`config.mk`:
```
export PLATFORM = ihp-sg13g2
export DESIGN_NAME = multi_pad_controller
export DESIGN_NICKNAME = d
export VERILOG_FILES = /design/src/rtl/pad_pkg.sv /design/src/rtl/pad_shift_channel.sv /design/src/rtl/multi_pad_controller.sv
export SDC_FILE = /design/constraint.sdc
export NUM_CORES = 1
export LEC_CHECK = 0
export ABC_CLOCK_PERIOD_IN_PS = 1460
export BUFFER_PORTS_ARGS = -buffer_cell sg13g2_buf_2
export CELL_PAD_IN_SITES_DETAIL_PLACEMENT = 0
export CELL_PAD_IN_SITES_GLOBAL_PLACEMENT = 1
export CORE_MARGIN = 22
export CORE_UTILIZATION = 30
export DETAILED_ROUTE_END_ITERATION = 8
export PLACE_DENSITY_LB_ADDON = 0.1
export SETUP_SLACK_MARGIN = 0.3
export SLEW_MARGIN = 20
export SYNTH_ARGS = -nofsm -noshare
export SYNTH_HDL_FRONTEND = slang
export SYNTH_SLANG_ARGS = --single-unit
```
`constraint.sdc`:
```
create_clock -name CLOCK -period 1.46 [get_ports CLOCK]
set_clock_uncertainty 0.2 [all_clocks]
set_input_delay 0.292 -clock CLOCK [delete_from_list [all_inputs] [get_ports CLOCK]]
set_output_delay 0.292 -clock CLOCK [all_outputs]
set_load 0.03 [all_outputs]
```
`src/rtl/pad_pkg.sv`:
```
// Shared definitions for the NES/SNES pad poller: FSM states, button bit indices
// and a microsecond-to-cycle helper.
package pad_pkg;

  typedef enum logic [2:0] {
    S_IDLE   = 3'd0,
    S_LATCH  = 3'd1,
    S_LOW    = 3'd2,
    S_HIGH   = 3'd3,
    S_UPDATE = 3'd4
  } pad_state_t;

  // SNES serial order
  localparam int SNES_B      = 0;
  localparam int SNES_Y      = 1;
  localparam int SNES_SELECT = 2;
  localparam int SNES_START  = 3;
  localparam int SNES_UP     = 4;
  localparam int SNES_DOWN   = 5;
  localparam int SNES_LEFT   = 6;
  localparam int SNES_RIGHT  = 7;
  localparam int SNES_A      = 8;
  localparam int SNES_X      = 9;
  localparam int SNES_L      = 10;
  localparam int SNES_R      = 11;

  // NES serial order
  localparam int NES_A      = 0;
  localparam int NES_B      = 1;
  localparam int NES_SELECT = 2;
  localparam int NES_START  = 3;
  localparam int NES_UP     = 4;
  localparam int NES_DOWN   = 5;
  localparam int NES_LEFT   = 6;
  localparam int NES_RIGHT  = 7;

  function automatic int us_to_cyc(input int clk_hz, input int us);
    return (clk_hz / 1_000_000) * us;
  endfunction

endpackage

```
`src/rtl/pad_shift_channel.sv`:
```
// One pad's data path: DATA synchroniser, inverting shift register, connect
// detection and frame-to-frame press/release edge detection.
module pad_shift_channel #(
  parameter int NUM_BITS = 16,
  parameter int BIT_W    = 4
) (
  input  logic                clk,
  input  logic                rst_n,
  input  logic                data,
  input  logic                sample,
  input  logic [BIT_W-1:0]    bit_idx,
  input  logic                update,
  output logic [NUM_BITS-1:0] buttons,
  output logic [NUM_BITS-1:0] pressed,
  output logic [NUM_BITS-1:0] released,
  output logic                connected
);

  logic [1:0]          sync_q;
  logic [NUM_BITS-1:0] shift_q;
  logic [NUM_BITS-1:0] new_btn;
  logic                raw_all_low;

  always_ff @(posedge clk or negedge rst_n) begin
    if (!rst_n) begin
      sync_q <= 2'b00;
    end else begin
      sync_q <= {sync_q[0], data};
    end
  end

  // Buttons are active-low on the wire; store 1 = pressed
  always_ff @(posedge clk or negedge rst_n) begin
    if (!rst_n) begin
      shift_q <= '0;
    end else if (sample) begin
      shift_q[bit_idx] <= ~sync_q[1];
    end
  end

  // A pulled-down line with no pad reads all-low, i.e. every stored bit set
  assign raw_all_low = &shift_q;
  assign new_btn     = raw_all_low ? '0 : shift_q;

  always_ff @(posedge clk or negedge rst_n) begin
    if (!rst_n) begin
      buttons   <= '0;
      pressed   <= '0;
      released  <= '0;
      connected <= 1'b0;
    end else if (update) begin
      buttons   <= new_btn;
      pressed   <= new_btn & ~buttons;
      released  <= ~new_btn & buttons;
      connected <= ~raw_all_low;
    end else begin
      pressed   <= '0;
      released  <= '0;
    end
  end

endmodule

```
`src/rtl/multi_pad_controller.sv`:
```
// Polls NUM_PADS serial game pads on a shared LATCH/PULSE pair and publishes
// per-frame button state, press/release strobes and connect status.
module multi_pad_controller
  import pad_pkg::*;
#(
  parameter int NUM_PADS = 2,
  parameter int NUM_BITS = 16,
  parameter int CLK_HZ   = 50_000_000,
  parameter int POLL_HZ  = 60,
  parameter int LATCH_US = 12,
  parameter int PULSE_US = 6
) (
  input  logic                         CLOCK,
  input  logic                         RESET_N,
  input  logic                         ENABLE,
  input  logic [NUM_PADS-1:0]          DATA,
  output logic                         LATCH,
  output logic                         PULSE,
  output logic [NUM_PADS*NUM_BITS-1:0] BUTTONS,
  output logic [NUM_PADS*NUM_BITS-1:0] PRESSED,
  output logic [NUM_PADS*NUM_BITS-1:0] RELEASED,
  output logic [NUM_PADS-1:0]          CONNECTED,
  output logic                         VALID,
  output logic                         BUSY,
  output pad_state_t                   STATE_DBG
);

  localparam int POLL_CYC  = CLK_HZ / POLL_HZ;
  localparam int LATCH_CYC = us_to_cyc(CLK_HZ, LATCH_US);
  localparam int HALF_CYC  = us_to_cyc(CLK_HZ, PULSE_US);
  localparam int FRAME_CYC = LATCH_CYC + 2 * HALF_CYC * NUM_BITS + 1;
  localparam int POLL_W    = (POLL_CYC > 1) ? $clog2(POLL_CYC) : 1;
  localparam int PHASE_MAX = (LATCH_CYC > HALF_CYC) ? LATCH_CYC : HALF_CYC;
  localparam int PHASE_W   = (PHASE_MAX > 1) ? $clog2(PHASE_MAX) : 1;
  localparam int BIT_W     = (NUM_BITS > 1) ? $clog2(NUM_BITS) : 1;

  localparam logic [POLL_W-1:0]  POLL_LAST  = POLL_W'(POLL_CYC - 1);
  localparam logic [PHASE_W-1:0] LATCH_LAST = PHASE_W'(LATCH_CYC - 1);
  localparam logic [PHASE_W-1:0] HALF_LAST  = PHASE_W'(HALF_CYC - 1);
  localparam logic [BIT_W-1:0]   BIT_LAST   = BIT_W'(NUM_BITS - 1);

  if (FRAME_CYC >= POLL_CYC) begin : g_bad_timing
    $error("multi_pad_controller: frame of %0d cycles does not fit poll period of %0d", FRAME_CYC, POLL_CYC);
  end
  if (NUM_PADS < 1 || NUM_PADS > 4) begin : g_bad_pads
    $error("multi_pad_controller: NUM_PADS must be 1..4, got %0d", NUM_PADS);
  end

  pad_state_t          state_q, state_n;
  logic [POLL_W-1:0]   poll_q;
  logic [PHASE_W-1:0]  phase_q;
  logic [BIT_W-1:0]    bit_q;
  logic                tick;
  logic                sample;
  logic                update;

  always_ff @(posedge CLOCK or negedge RESET_N) begin
    if (!RESET_N) begin
      poll_q <= '0;
    end else if (poll_q == POLL_LAST) begin
      poll_q <= '0;
    end else begin
      poll_q <= poll_q + POLL_W'(1);
    end
  end

  assign tick = (poll_q == POLL_LAST);

  always_ff @(posedge CLOCK or negedge RESET_N) begin
    if (!RESET_N) begin
      state_q <= S_IDLE;
    end else begin
      state_q <= state_n;
    end
  end

  // Ticks that land while a frame runs or ENABLE is low are simply ignored
  always_comb begin
    state_n = state_q;
    case (state_q)
      S_IDLE:   if (tick && ENABLE) state_n = S_LATCH;
      S_LATCH:  if (phase_q == LATCH_LAST) state_n = S_LOW;
      S_LOW:    if (phase_q == HALF_LAST) state_n = S_HIGH;
      S_HIGH:   if (phase_q == HALF_LAST) state_n = (bit_q == BIT_LAST) ? S_UPDATE : S_LOW;
      S_UPDATE: state_n = S_IDLE;
      default:  state_n = S_IDLE;
    endcase
  end

  always_ff @(posedge CLOCK or negedge RESET_N) begin
    if (!RESET_N) begin
      phase_q <= '0;
    end else if (state_n != state_q) begin
      phase_q <= '0;
    end else if (state_q == S_LATCH || state_q == S_LOW || state_q == S_HIGH) begin
      phase_q <= phase_q + PHASE_W'(1);
    end
  end

  always_ff @(posedge CLOCK or negedge RESET_N) begin
    if (!RESET_N) begin
      bit_q <= '0;
    end else if (state_q == S_IDLE) begin
      bit_q <= '0;
    end else if (state_q == S_HIGH && state_n == S_LOW) begin
      bit_q <= bit_q + BIT_W'(1);
    end
  end

  // Pins are registered from the next state so they switch cleanly with the FSM
  always_ff @(posedge CLOCK or negedge RESET_N) begin
    if (!RESET_N) begin
      LATCH <= 1'b0;
      PULSE <= 1'b1;
      VALID <= 1'b0;
    end else begin
      LATCH <= (state_n == S_LATCH);
      PULSE <= (state_n != S_LOW);
      VALID <= (state_q == S_UPDATE);
    end
  end

  assign sample    = (state_q == S_LOW) && (phase_q == HALF_LAST);
  assign update    = (state_q == S_UPDATE);
  assign BUSY      = (state_q != S_IDLE);
  assign STATE_DBG = state_q;

  for (genvar p = 0; p < NUM_PADS; p++) begin : g_pad
    pad_shift_channel #(
      .NUM_BITS (NUM_BITS),
      .BIT_W    (BIT_W)
    ) u_chan (
      .clk       (CLOCK),
      .rst_n     (RESET_N),
      .data      (DATA[p]),
      .sample    (sample),
      .bit_idx   (bit_q),
      .update    (update),
      .buttons   (BUTTONS[p*NUM_BITS +: NUM_BITS]),
      .pressed   (PRESSED[p*NUM_BITS +: NUM_BITS]),
      .released  (RELEASED[p*NUM_BITS +: NUM_BITS]),
      .connected (CONNECTED[p])
    );
  end

endmodule
```
# Word-level counts from Yosys, hierarchy flattened
# Index checks and enable logic that the tools add are counted.
dict set report op_classes {
  bitwise_logic 12
  n_addsub 3
  magnitude_cmp 2
  n_eq_ne 12
  mux 21
  reduce_logical 12
}
# operator count
set op_table {}
lappend op_table {{2-to-1 mux 16 bit} 6}
lappend op_table {{AND 16 bit} 4}
lappend op_table {{NOT 16 bit} 4}
lappend op_table {{bitwise mux 16 bit} 2}
lappend op_table {{AND reduction 16 bit} 2}
lappend op_table {{adder 20 x 1 -> 20 bit, second input constant} 1}
lappend op_table {{== test 20 bit, second input constant} 1}
lappend op_table {{2-to-1 mux 10 bit} 2}
lappend op_table {{2-to-1 mux 20 bit} 1}
lappend op_table {{2-to-1 mux 3 bit} 5}
lappend op_table {{case mux 3 bit (4 select lines)} 1}
lappend op_table {{adder 10 x 1 -> 10 bit, second input constant} 1}
lappend op_table {{== test 10 bit, second input constant} 1}
lappend op_table {{== test 10 x 9 -> 1 bit, second input constant} 1}
lappend op_table {{== test 3 x 2 -> 1 bit, second input constant} 3}
lappend op_table {{2-to-1 mux 4 bit} 2}
lappend op_table {{== test 3 x 1 -> 1 bit, second input constant} 2}
lappend op_table {{less-than comparator 4 x 5 -> 1 bit, second input constant} 1}
lappend op_table {{adder 4 x 1 -> 4 bit, second input constant} 1}
lappend op_table {{demux 1 bit (select 4 bit)} 1}
lappend op_table {{== test 4 bit, second input constant} 1}
lappend op_table {{greater-or-equal comparator 4 x 1 -> 1 bit, second input constant} 1}
lappend op_table {{logical AND 1 bit} 4}
lappend op_table {{NOT 1 bit} 4}
lappend op_table {{8 further kinds} 10}
dict set report word_totals {
  register_bits 174
  inputBits 5
  out_inout_bits 105
}

# Depth between registers and ports, before layout
# Gate-level depths: netlist of run 1.
dict set report logic_depth {
  ltp_word 8
  ltp_mapped 8
  depth_no_buf 5
}

# Modules after synthesis
# A second synthesis of run 1 with hierarchy kept.
dict set report hier_totals {
  hier_cells 688
  area_unflattened_um2 13667.8
}
# mod area_each_um2 cells_per_inst n_inst seq_area_each_um2
set modules_own_cells {}
lappend modules_own_cells {pad_shift_channel 4980.5 240 2 3282.2}
lappend modules_own_cells {multi_pad_controller 3706.8 208 1 1959.6}

# Worst setup path after synthesis of run 1
# Ideal clock, no wire load.
dict set report synth_timing {
  path_kind {register -> register}
  from {reg state_q[1] (netlist: STATE_DBG[1])}
  to {reg g_pad[0].u_chan.shift_q[6]}
  required_time_ns 1.138
  path_slack_ns -0.072
  path_buffers 2
  stages_incl_launch_ff 8
  setup_ns 0.122
  t_arrival_ns 1.210
  path_cell_list {dfrbpq_1 > buf_8 > nor2b_1 > nor2b_1 > nand3_1 > buf_4 > nor3_1 > mux2_1}
}
dict set report synth_between {
  elab_chain_cells 2
}
# element line_no
set synth_lines {}
lappend synth_lines {{start: declaration} multi_pad_controller.sv:49} ;# pad_state_t state_q, state_n;
lappend synth_lines {{start signal: assignment} multi_pad_controller.sv:73} ;# state_q <= state_n;
lappend synth_lines {{== test 3 x 2 -> 1 bit} multi_pad_controller.sv:123} ;# assign sample = (state_q == S_LOW) && (phase_q == HALF_LAST);
lappend synth_lines {{logical AND 1 bit} multi_pad_controller.sv:123}
lappend synth_lines {{end signal: indexed assignment} pad_shift_channel.sv:37} ;# shift_q[bit_idx] <= ~sync_q[1];
lappend synth_lines {{end: declaration} pad_shift_channel.sv:20} ;# logic [NUM_BITS-1:0] shift_q;
# Every way passes these cells.
# A chain may end at the register's enable or synchronous reset.

# Worst setup path after layout of run 1
dict set report layout_timing {
  from {reg phase_q[9]}
  to {reg g_pad[1].u_chan.shift_q[8]}
}
dict set report layout_between {
  elab_chain_cells 2
}
# element line_no
set layout_lines {}
lappend layout_lines {{start: declaration} multi_pad_controller.sv:51} ;# logic [PHASE_W-1:0] phase_q;
lappend layout_lines {{start signal: assignment} multi_pad_controller.sv:96} ;# phase_q <= phase_q + PHASE_W'(1);
lappend layout_lines {{== test 10 x 9 -> 1 bit} multi_pad_controller.sv:123}
lappend layout_lines {{logical AND 1 bit} multi_pad_controller.sv:123}
lappend layout_lines {{end signal: indexed assignment} pad_shift_channel.sv:37}
lappend layout_lines {{end: declaration} pad_shift_channel.sv:20}
# Every way passes these cells.

==> impl_metrics.yaml, run 1 <==
grt:
  grt_pass1_wl_um: 45200
  grt_usage_pct: 6.04
  grt_max_degree: 17
  grt_pass1_vias: 6467
  antenna_found_initial: 0
  grt_overflow: 0
floorplan:
  rows: 55
  ioPinCount: 110
  core_area_mm2: 0.0437
  taps: 0
  die_h_um: 254
  chipWidth_um: 254
  die_area_mm2: 0.0647
  start_util_pct: 30.4
run:
  max-cap-violations: 0
power_and_ir_drop:
  leakagePower_nw: 1610
  finalPower_mw: 11.4
  power_density_mw_per_mm2: 530
  ir_drop_mv: 9.46
clock_tree:
  cts_buffers: 49
  clock_latency_ps: 380
  htreeDepth: 5
  clk_pin_slew_ps: 30
  cts_sinks: 174
  cts_tree: "done"
  cts-root-buf: "buf_8"
  clockBufferDepth: 3
setup_path:
  crit_start: "phase_q[9]$_DFFE_PN0P_"
  crit_buf_inv: 2
  criticalPathCategory: "reg2reg"
  critPathMaxFanout: 7
  startpoint_type: "flip-flop"
  crit_top_cell: "nor4_2"
  crit_slowest_cell: "nor4_2"
  worstPathCellList: "nand2b_1 > nor4_2 > nand3_1 > buf_4 > nor4_2 > buf_2 > mux2_1"
  cpPeakStageDelay_ps: 200
  regToRegStartpoint: "phase_q[9]$_DFFE_PN0P_"
  crit_arrival_ps: 1530
  cp-end-kind: "flip-flop"
  path_delay_family: "simple AND/OR/NAND/NOR gates"
  cp.required_ps: 1520
route:
  drtIter0Drc: 181
  routed_via_density: 5.48
  vias: 5849
  drt_pass1_iterations: 4
  drt_wl_total_um: 29400
  drc: 0
  antenna_left: 0
  wl_per_cell_um: 27.6
synth:
  seq_area_frac_synth_pct: 64.2
  synth_area_per_cell_um2: 19.9
  yosys.area.top_type: "dfrbpq_1"
  ys_ff_latch: 174
  yosysUniqueCellTypes: 31
  synthTopCellsByArea: "dfrbpq_1, mux2_1, nand3_1"
  synthCells: 669
  netlist_area_mm2: 0.0133
  ys.warnings.count: 1
  synth_nets: 674
  synth_top_area_share_pct: 64.2
placed_design:
  routabilityCongestion: 0.538
  hpwl_um: 21200
  dp_cells: 891
  port_buffers: 109
status:
  status: "complete, but fails checks"
  failed_checks: "fanout limit, setup timing"
layout:
  final_common_cell: "buf_1"
  diodes: 0
  mostFrequentLayoutCells: "buf_1, buf_8, dfrbpq_2"
  area_delta_synth_final_pct: 61.9
  drive_gt1_share_pct: 47.5
  finalCoreUtilization_pct: 49.2
  final_nets: 1060
  instances_no_fill: 1067
hold_path:
  hold_start: "poll_q[0]$_DFF_PN0_"
  hold_class: "reg2reg"
sta:
  fin_crit_sh_pct: 101
  setup_slack_ps: -9.88
  setup_viol: 2
  maxClockFrequency_mhz: 680
  final_max_slew_viol_count: 0
  rsz0062_at_grt: "true"
  drv_fanout: 1
  fin_crit_ps: 1470
  worst_pin_slew_ps: 238
  max_slew_margin_pct: 90.5
  hold_viol_final: 0
[worst register-to-register path, stage delays in order (launching register included)]
cell and delay (ps):
dfrbpq_2 180, nand2b_1 90, nor4_2 200, nand3_1 150, buf_4 130, nor4_2 120
buf_2 130, mux2_1 160
[layout make-up]
type / instances / area, um^2
multi-input cells: 381 / 4740
flip-flops and latches: 174 / 8690
clock buffers: 49 / 1500
fillers: 2420 / 22200
inverters: 71 / 394
clock inverters: 14 / 76.2
repair buffers: 378 / 6110
[routing by layer]
| layer | vias up | track usage (%) | wire (um) |
|---|---|---|---|
| Metal4 | 5 | 0 | 315 |
| Metal2 | 2636 | 14.8 | 16100 |
| Metal3 | 44 | 9.84 | 13000 |
| Metal5 | - | 0 | 31 |
| Metal1 | 3164 | - | - |
[sequential cells by signal, summed over array words and instances, names as in the netlist]
register / cells
poll_q: 20
phase_q: 10
VALID: 1
g_pad.u_chan.buttons: 32
g_pad.u_chan.shift_q: 32
g_pad.u_chan.connected: 2
PULSE: 1
LATCH: 1
STATE_DBG: 3
g_pad.u_chan.sync_q: 4
g_pad.u_chan.released: 32
bit_q: 4
g_pad.u_chan.pressed: 32
[cell usage after synthesis]
| master | instances |
|---|---|
| a21oi_1 | 34 |
| a22oi_1 | 2 |
| and2_1 | 7 |
| and3_1 | 2 |
| and4_1 | 2 |
| buf_1 | 21 |
| buf_2 | 18 |
| buf_4 | 2 |
| buf_8 | 2 |
| dfrbpq_1 | 174 |
| inv_1 | 71 |
| mux2_1 | 32 |
| mux2_2 | 2 |
| nand2_1 | 52 |
| nand2_2 | 2 |
| nand2b_1 | 8 |
| nand3_1 | 45 |
| nand4_1 | 22 |
| nor2_1 | 30 |
| nor2_2 | 2 |
| nor2b_1 | 7 |
| nor3_1 | 45 |
| nor3_2 | 3 |
| nor4_1 | 6 |
| nor4_2 | 7 |
| o21ai_1 | 36 |
| or2_1 | 3 |
| or3_1 | 1 |
| or4_1 | 2 |
| xnor2_1 | 14 |
| xor2_1 | 15 |
[cells by family after synthesis]
group           synth area share, %
xor+xnor                       3.17
buf+inv                        5.86
flops                          64.2
mux                            4.67
compound gates                 4.94
simple gates                   17.2
[through the flow]
step	instance area [um^2]	setup slack, ps	TNS [ps]	hold slack (ps)
after global routing	21500	-96.9	-1760	98.2
after detailed placement	15900	-14.8	-98.1	-15.0
after global placement	15900	-20.4	-41.0	-14.9
final	21500	-9.88	-16.4	84.3
after floorplan	14200	73.8	0	-16.4
after CTS	20900	0.591	0	83.2
[where the power goes]
part / internal (mW) / switching, mW / total [mW]
Sequential: 6.44 / 0.000863 / 6.44
Clock: 3.28 / 1.57 / 4.85
Combinational: 0.0412 / 0.0810 / 0.122
Total: 9.76 / 1.65 / 11.4
[path summary, 6_finish.rpt]
| check | to | slack (ps) | cells past startpoint |
|---|---|---|---|
| max in group asynchronous | g_pad[0].u_chan.released[9]$_DFF_PN0_ | 590 | 3 |
| worst max register to register | g_pad[1].u_chan.shift_q[8]$_DFFE_PN0P_ | -10 | 7 |
| worst min-delay path | poll_q[0]$_DFF_PN0_ | 80 | 1 |
| worst max-delay path | g_pad[1].u_chan.shift_q[8]$_DFFE_PN0P_ | -10 | 7 |
| min in group asynchronous | g_pad[1].u_chan.pressed[12]$_DFF_PN0_ | 90 | 2 |
| worst min register to register | poll_q[0]$_DFF_PN0_ | 80 | 1 |
[timing repair]
action / in CTS / in global routing
hold buffers: 4 / 0
setup endpoints to repair: 270 / 265
endpoints found under the hold margin: 4 / 0
setup buffers: 80 / 29
pin swaps: 40 / 30
resized for setup: 406 / 59
Note: power is estimated with default switching activity, not from simulation.
==> run 2: changes to the inputs <==
ABC_CLOCK_PERIOD_IN_PS = 1400   (was 1460)
clock period = 1.4 ns   (was 1.46 ns; I/O delays follow)
==> impl_metrics.yaml, run 2 (synthesis results as in run 1) <==
setup_path:
  regToRegStartpoint: "phase_q[3]$_DFFE_PN0P_"
  cp.required_ps: 1450
  crit_arrival_ps: 1540
  crit_top_cell: "buf_2"
  endpoint: "g_pad[1].u_chan.shift_q[1]$_DFFE_PN0P_"
  crit_buf_inv: 4
  cpPeakStageDelay_ps: 200
  worstPathCellList: "nand2b_1 > nor4_2 > buf_2 > nand4_1 > buf_2 > buf_1 > nor2_2 > buf_8 > mux2_1"
  crit_cells: 9
  crit_slowest_cell: "dfrbpq_2"
  crit_start: "phase_q[3]$_DFFE_PN0P_"
  ff2ff_setup_slack_ps: -90
  rr_worst_depth: 9
  path_delay_family: "buffers and inverters"
  reg2reg_to: "g_pad[1].u_chan.shift_q[1]$_DFFE_PN0P_"
  cp-end-kind: "flip-flop"
  critPathMaxFanout: 4
  criticalPathCategory: "reg2reg"
  startpoint_type: "flip-flop"
status:
  failed_checks: "hold timing, fanout limit, setup timing"
  status: "complete, but fails checks"
route:
  drt_wl_total_um: 29800
  drc: 0
  drt_pass1_iterations: 4
  wl_per_cell_um: 27.1
  routed_via_density: 5.45
  drtIter0Drc: 197
  antenna_left: 0
  vias: 6005
floorplan:
  ioPinCount: 110
  die_h_um: 254
  core_area_mm2: 0.0437
  die_area_mm2: 0.0647
  chipWidth_um: 254
  taps: 0
  rows: 55
  start_util_pct: 30.4
layout:
  finalCoreUtilization_pct: 50.9
  finalInstanceArea_mm2: 0.0222
  instances_no_fill: 1101
  mostFrequentLayoutCells: "buf_1, buf_8, dfrbpq_1"
  area_delta_synth_final_pct: 67.4
  final_nets: 1094
  drive_gt1_share_pct: 47.3
  final_common_cell: "buf_1"
  diodes: 0
run:
  max-cap-violations: 0
clock_tree:
  cts_sinks: 174
  cts_buffers: 49
  clk_pin_slew_ps: 30
  cts-root-buf: "buf_8"
  htreeDepth: 5
  cts_tree: "done"
  clockBufferDepth: 3
  clock_latency_ps: 380
grt:
  grt_overflow: 0
  grt_usage_pct: 5.96
  antenna_found_initial: 0
  grt_max_degree: 17
  grt_pass1_wl_um: 44500
  grt_pass1_vias: 6494
sta:
  drv_fanout: 1
  rsz0062_at_grt: "true"
  final_max_slew_viol_count: 0
  fin_crit_sh_pct: 106
  fin_crit_ps: 1490
  setup_viol: 28
  max_slew_margin_pct: 90.6
  maxClockFrequency_mhz: 672
  worst_pin_slew_ps: 237
  setup_slack_ps: -88.1
  hold_viol_final: 1
  fin_hold_ws_ps: -0.898
placed_design:
  routabilityCongestion: 0.538
  place_area_mm2: 0.0160
  hpwl_um: 21400
  port_buffers: 109
  dp_cells: 916
power_and_ir_drop:
  leakagePower_nw: 1590
  ir_drop_mv: 17.7
  power_density_mw_per_mm2: 534
hold_path:
  hold_class: "reg2reg"
==> run 2: cell count changes in the layout (fill, tap and decap cells not counted), moves of 2 or more <==
cell,before,now
buf_1,169,181
buf_8,164,176
dfrbpq_1,81,93
dfrbpq_2,93,81
buf_16,44,52
buf_2,39,45
buf_4,7,4
nand2_1,15,13
nand2_2,39,41
==> run 2: per-stage QoR <==
stage | hold WS, ps | total power [mW] | setup TNS (ps) | worst slack [ps]
final | -0.898 | 11.9 | -1280 | -88.1
after global routing | 12.1 | 12.2 | -5110 | -192
after CTS | 3.50 | 11.9 | -1060 | -70.6
after detailed placement | -14.0 | 6.87 | -6770 | -276
after global placement | -13.7 | 6.87 | -805 | -65.8
after floorplan | -16.4 | 6.77 | 0 | 13.8
==> run 2: final cells by class <==
type                    count  area, um^2
inverters                  71         394
flip-flops and latches    174        8670
clock buffers              49        1500
clock inverters            14        76.2
repair buffers            412        6830
fillers                  2375       21500
multi-input cells         381        4750
==> run 2: how the worst min path moves through the flow <==
stage                                   startpoint                             endpoint  slack (ps)  depth (start not counted)
5_1_grt        g_pad[0].u_chan.sync_q[0]$_DFF_PN0_  g_pad[0].u_chan.sync_q[1]$_DFF_PN0_          10                          0
6_report       g_pad[0].u_chan.sync_q[0]$_DFF_PN0_  g_pad[0].u_chan.sync_q[1]$_DFF_PN0_        -0.9                          0
2_1_floorplan  g_pad[0].u_chan.sync_q[0]$_DFF_PN0_  g_pad[0].u_chan.sync_q[1]$_DFF_PN0_         -20                          0
3_5_place_dp   g_pad[0].u_chan.sync_q[0]$_DFF_PN0_  g_pad[0].u_chan.sync_q[1]$_DFF_PN0_         -10                          0
3_3_place_gp   g_pad[1].u_chan.sync_q[0]$_DFF_PN0_  g_pad[1].u_chan.sync_q[1]$_DFF_PN0_         -10                          0
4_1_cts        g_pad[0].u_chan.sync_q[0]$_DFF_PN0_  g_pad[0].u_chan.sync_q[1]$_DFF_PN0_           4                          0
==> run 2: layer usage <==
layer   global-route usage, %  up-vias  routed length (um)
Metal5                      0        -                   2
Metal2                   14.8     2690               16700
Metal1                      -     3243                   -
Metal4                      0        2                 317
Metal3                   9.59       70               12800
==> run 2: power breakdown <==
part | switching [mW] | internal [mW]
Combinational | 0.0819 | 0.0328
Clock | 1.62 | 3.42
Sequential | 0.000589 | 6.71
Total | 1.70 | 10.2
==> run 2: repair_timing <==
| item | in CTS | in global routing |
|---|---|---|
| hold buffers | 3 | 0 |
| setup buffers | 74 | 45 |
| endpoints found under the hold margin | 3 | 0 |
| setup endpoints to repair | 273 | 272 |
| pin swaps | 42 | 51 |
| gates resized for setup | 258 | 255 |
==> run 3: changes to the inputs <==
BUFFER_PORTS_ARGS = default   (was -buffer_cell sg13g2_buf_2)
DONT_BUFFER_PORTS = 1   (was default)
MAX_ROUTING_LAYER = Metal4   (was default)
==> impl_metrics.yaml, run 3 (synthesis results as in run 1) <==
sta:
  fin_crit_ps: 1470
  setup_viol: 28
  fin_setup_tns_ps: -1020
  hold_viol_final: 164
  rsz0062_at_grt: "true"
  fin_crit_sh_pct: 105
  max_slew_margin_pct: 91.3
  fin_hold_ws_ps: -135
  drv_fanout: 1
  final_max_slew_viol_count: 0
  worst_pin_slew_ps: 218
  maxClockFrequency_mhz: 681
  setup_slack_ps: -68.4
floorplan:
  chipWidth_um: 254
  die_area_mm2: 0.0647
  ioPinCount: 110
  core_area_mm2: 0.0437
  rows: 55
  taps: 0
  die_h_um: 254
  start_util_pct: 30.4
route:
  wl_per_cell_um: 29.7
  drt_wl_total_um: 27200
  drt_pass1_iterations: 4
  drtIter0Drc: 201
  wl_metal2_um: 14800
  antenna_left: 0
  routed_via_density: 5.77
  drc: 0
  vias: 5276
  wl_metal4_um: 159
  dr_wl_metal3_um: 12200
clock_tree:
  cts_buffers: 49
  cts_sinks: 174
  htreeDepth: 5
  clockBufferDepth: 3
  cts_tree: "done"
  cts-root-buf: "buf_8"
  clk_pin_slew_ps: 30
  clock_latency_ps: 380
layout:
  finalCoreUtilization_pct: 43.2
  fill_cells: 2564
  final_nets: 908
  diodes: 0
  finalInstanceArea_mm2: 0.0189
  mostFrequentLayoutCells: "dfrbpq_2, buf_1, inv_1"
  area_delta_synth_final_pct: 42.2
  instances_no_fill: 915
  drive_gt1_share_pct: 49.0
  final_common_cell: "dfrbpq_2"
setup_path:
  startpoint_type: "flip-flop"
  criticalPathCategory: "reg2reg"
  cp-end-kind: "flip-flop"
  crit_start: "STATE_DBG[1]$_DFF_PN0_"
  critPathMaxFanout: 8
  cp.required_ps: 1450
  crit_arrival_ps: 1520
  rr_worst_depth: 9
  regToRegStartpoint: "STATE_DBG[1]$_DFF_PN0_"
status:
  failed_checks: "hold timing, fanout limit, setup timing"
  status: "complete, but fails checks"
grt:
  grt_overflow: 0
  grt_pass1_vias: 5888
  grt_pass1_wl_um: 41700
  grt_usage_pct: 7.69
  grt_max_degree: 175
  antenna_found_initial: 0
placed_design:
  hpwl_um: 18700
  dp_cells: 789
  port_buffers: 0
  place_area_mm2: 0.0148
  routabilityCongestion: 0.669
power_and_ir_drop:
  ir_drop_mv: 9.33
  leakagePower_nw: 1710
  power_density_mw_per_mm2: 624
  finalPower_mw: 11.8
run:
  max-cap-violations: 0
hold_path:
  hold_class: "in2async"
run 3: cell count changes in the layout (fill, tap and decap cells not counted), sizes merged:
cell / delta
dlygate4sd3: +2
buf: -188
run 3: routing by layer:
| layer | vias to the layer above | share of wire [%] | global-route usage [%] |
|---|---|---|---|
| Metal2 | 2393 | 55 | 13.5 |
| Metal3 | 22 | 45 | 9.18 |
| Metal4 | 0 | 0.58 | 0 |
| Metal1 | 2861 | - | - |
| Metal5 | - | 0 | - |
run 3: timing repair:
item	in CTS	in global routing
setup buffers	40	18
endpoints found under the setup margin	273	273
hold buffers	3	2
gates resized for setup	259	70
endpoints found under the hold margin	79	3
pin swaps	32	25
run 3: final timing paths:
check	endpoint	slack, ps
worst max-delay path	phase_q[6]$_DFFE_PN0P_	-70
worst min-delay path	poll_q[0]$_DFF_PN0_	-130
worst max register to register	phase_q[6]$_DFFE_PN0P_	-70
worst min register to register	g_pad[1].u_chan.sync_q[1]$_DFF_PN0_	20
max in group asynchronous	poll_q[8]$_DFF_PN0_	590
min in group CLOCK	g_pad[1].u_chan.sync_q[1]$_DFF_PN0_	20
run 3: critical path, stage by stage, from the launching register on:
cell and delay [ps]:
dfrbpq_2 190, buf_8 80, nor3_2 120, buf_1 90, buf_2 70, and2_1 80
nand4_1 160, a22oi_1 200, buf_8 140, nor2_2 30
run 3: area by class of cell:
| type | count | area, um^2 | share of cell area [%] |
|---|---|---|---|
| Multi-Input combinational cell | 381 | 4760 | 25.2 |
| Sequential cell | 174 | 8730 | 46.2 |
| Timing Repair Buffer | 226 | 3410 | 18.1 |
| Clock inverter | 14 | 76.2 | 0.403 |
| Inverter | 71 | 397 | 2.10 |
| Clock buffer | 49 | 1500 | 7.96 |
run 3: power breakdown:
part / internal, mW / total [mW] / switching, mW
logic: 0.00946 / 0.0218 / 0.0122
clock network: 3.42 / 5.05 / 1.63
registers: 6.72 / 6.72 / 0.000956
total: 10.1 / 11.8 / 1.64
run 3: per-stage QoR:
stage                     hold slack (ps)  setup slack [ps]
after CTS                            -104             -92.6
after detailed placement            -13.5             -44.8
after global routing                 41.6              -172
after floorplan                     -16.4              13.8
after global placement              -14.4             -32.0
final                                -135             -68.4
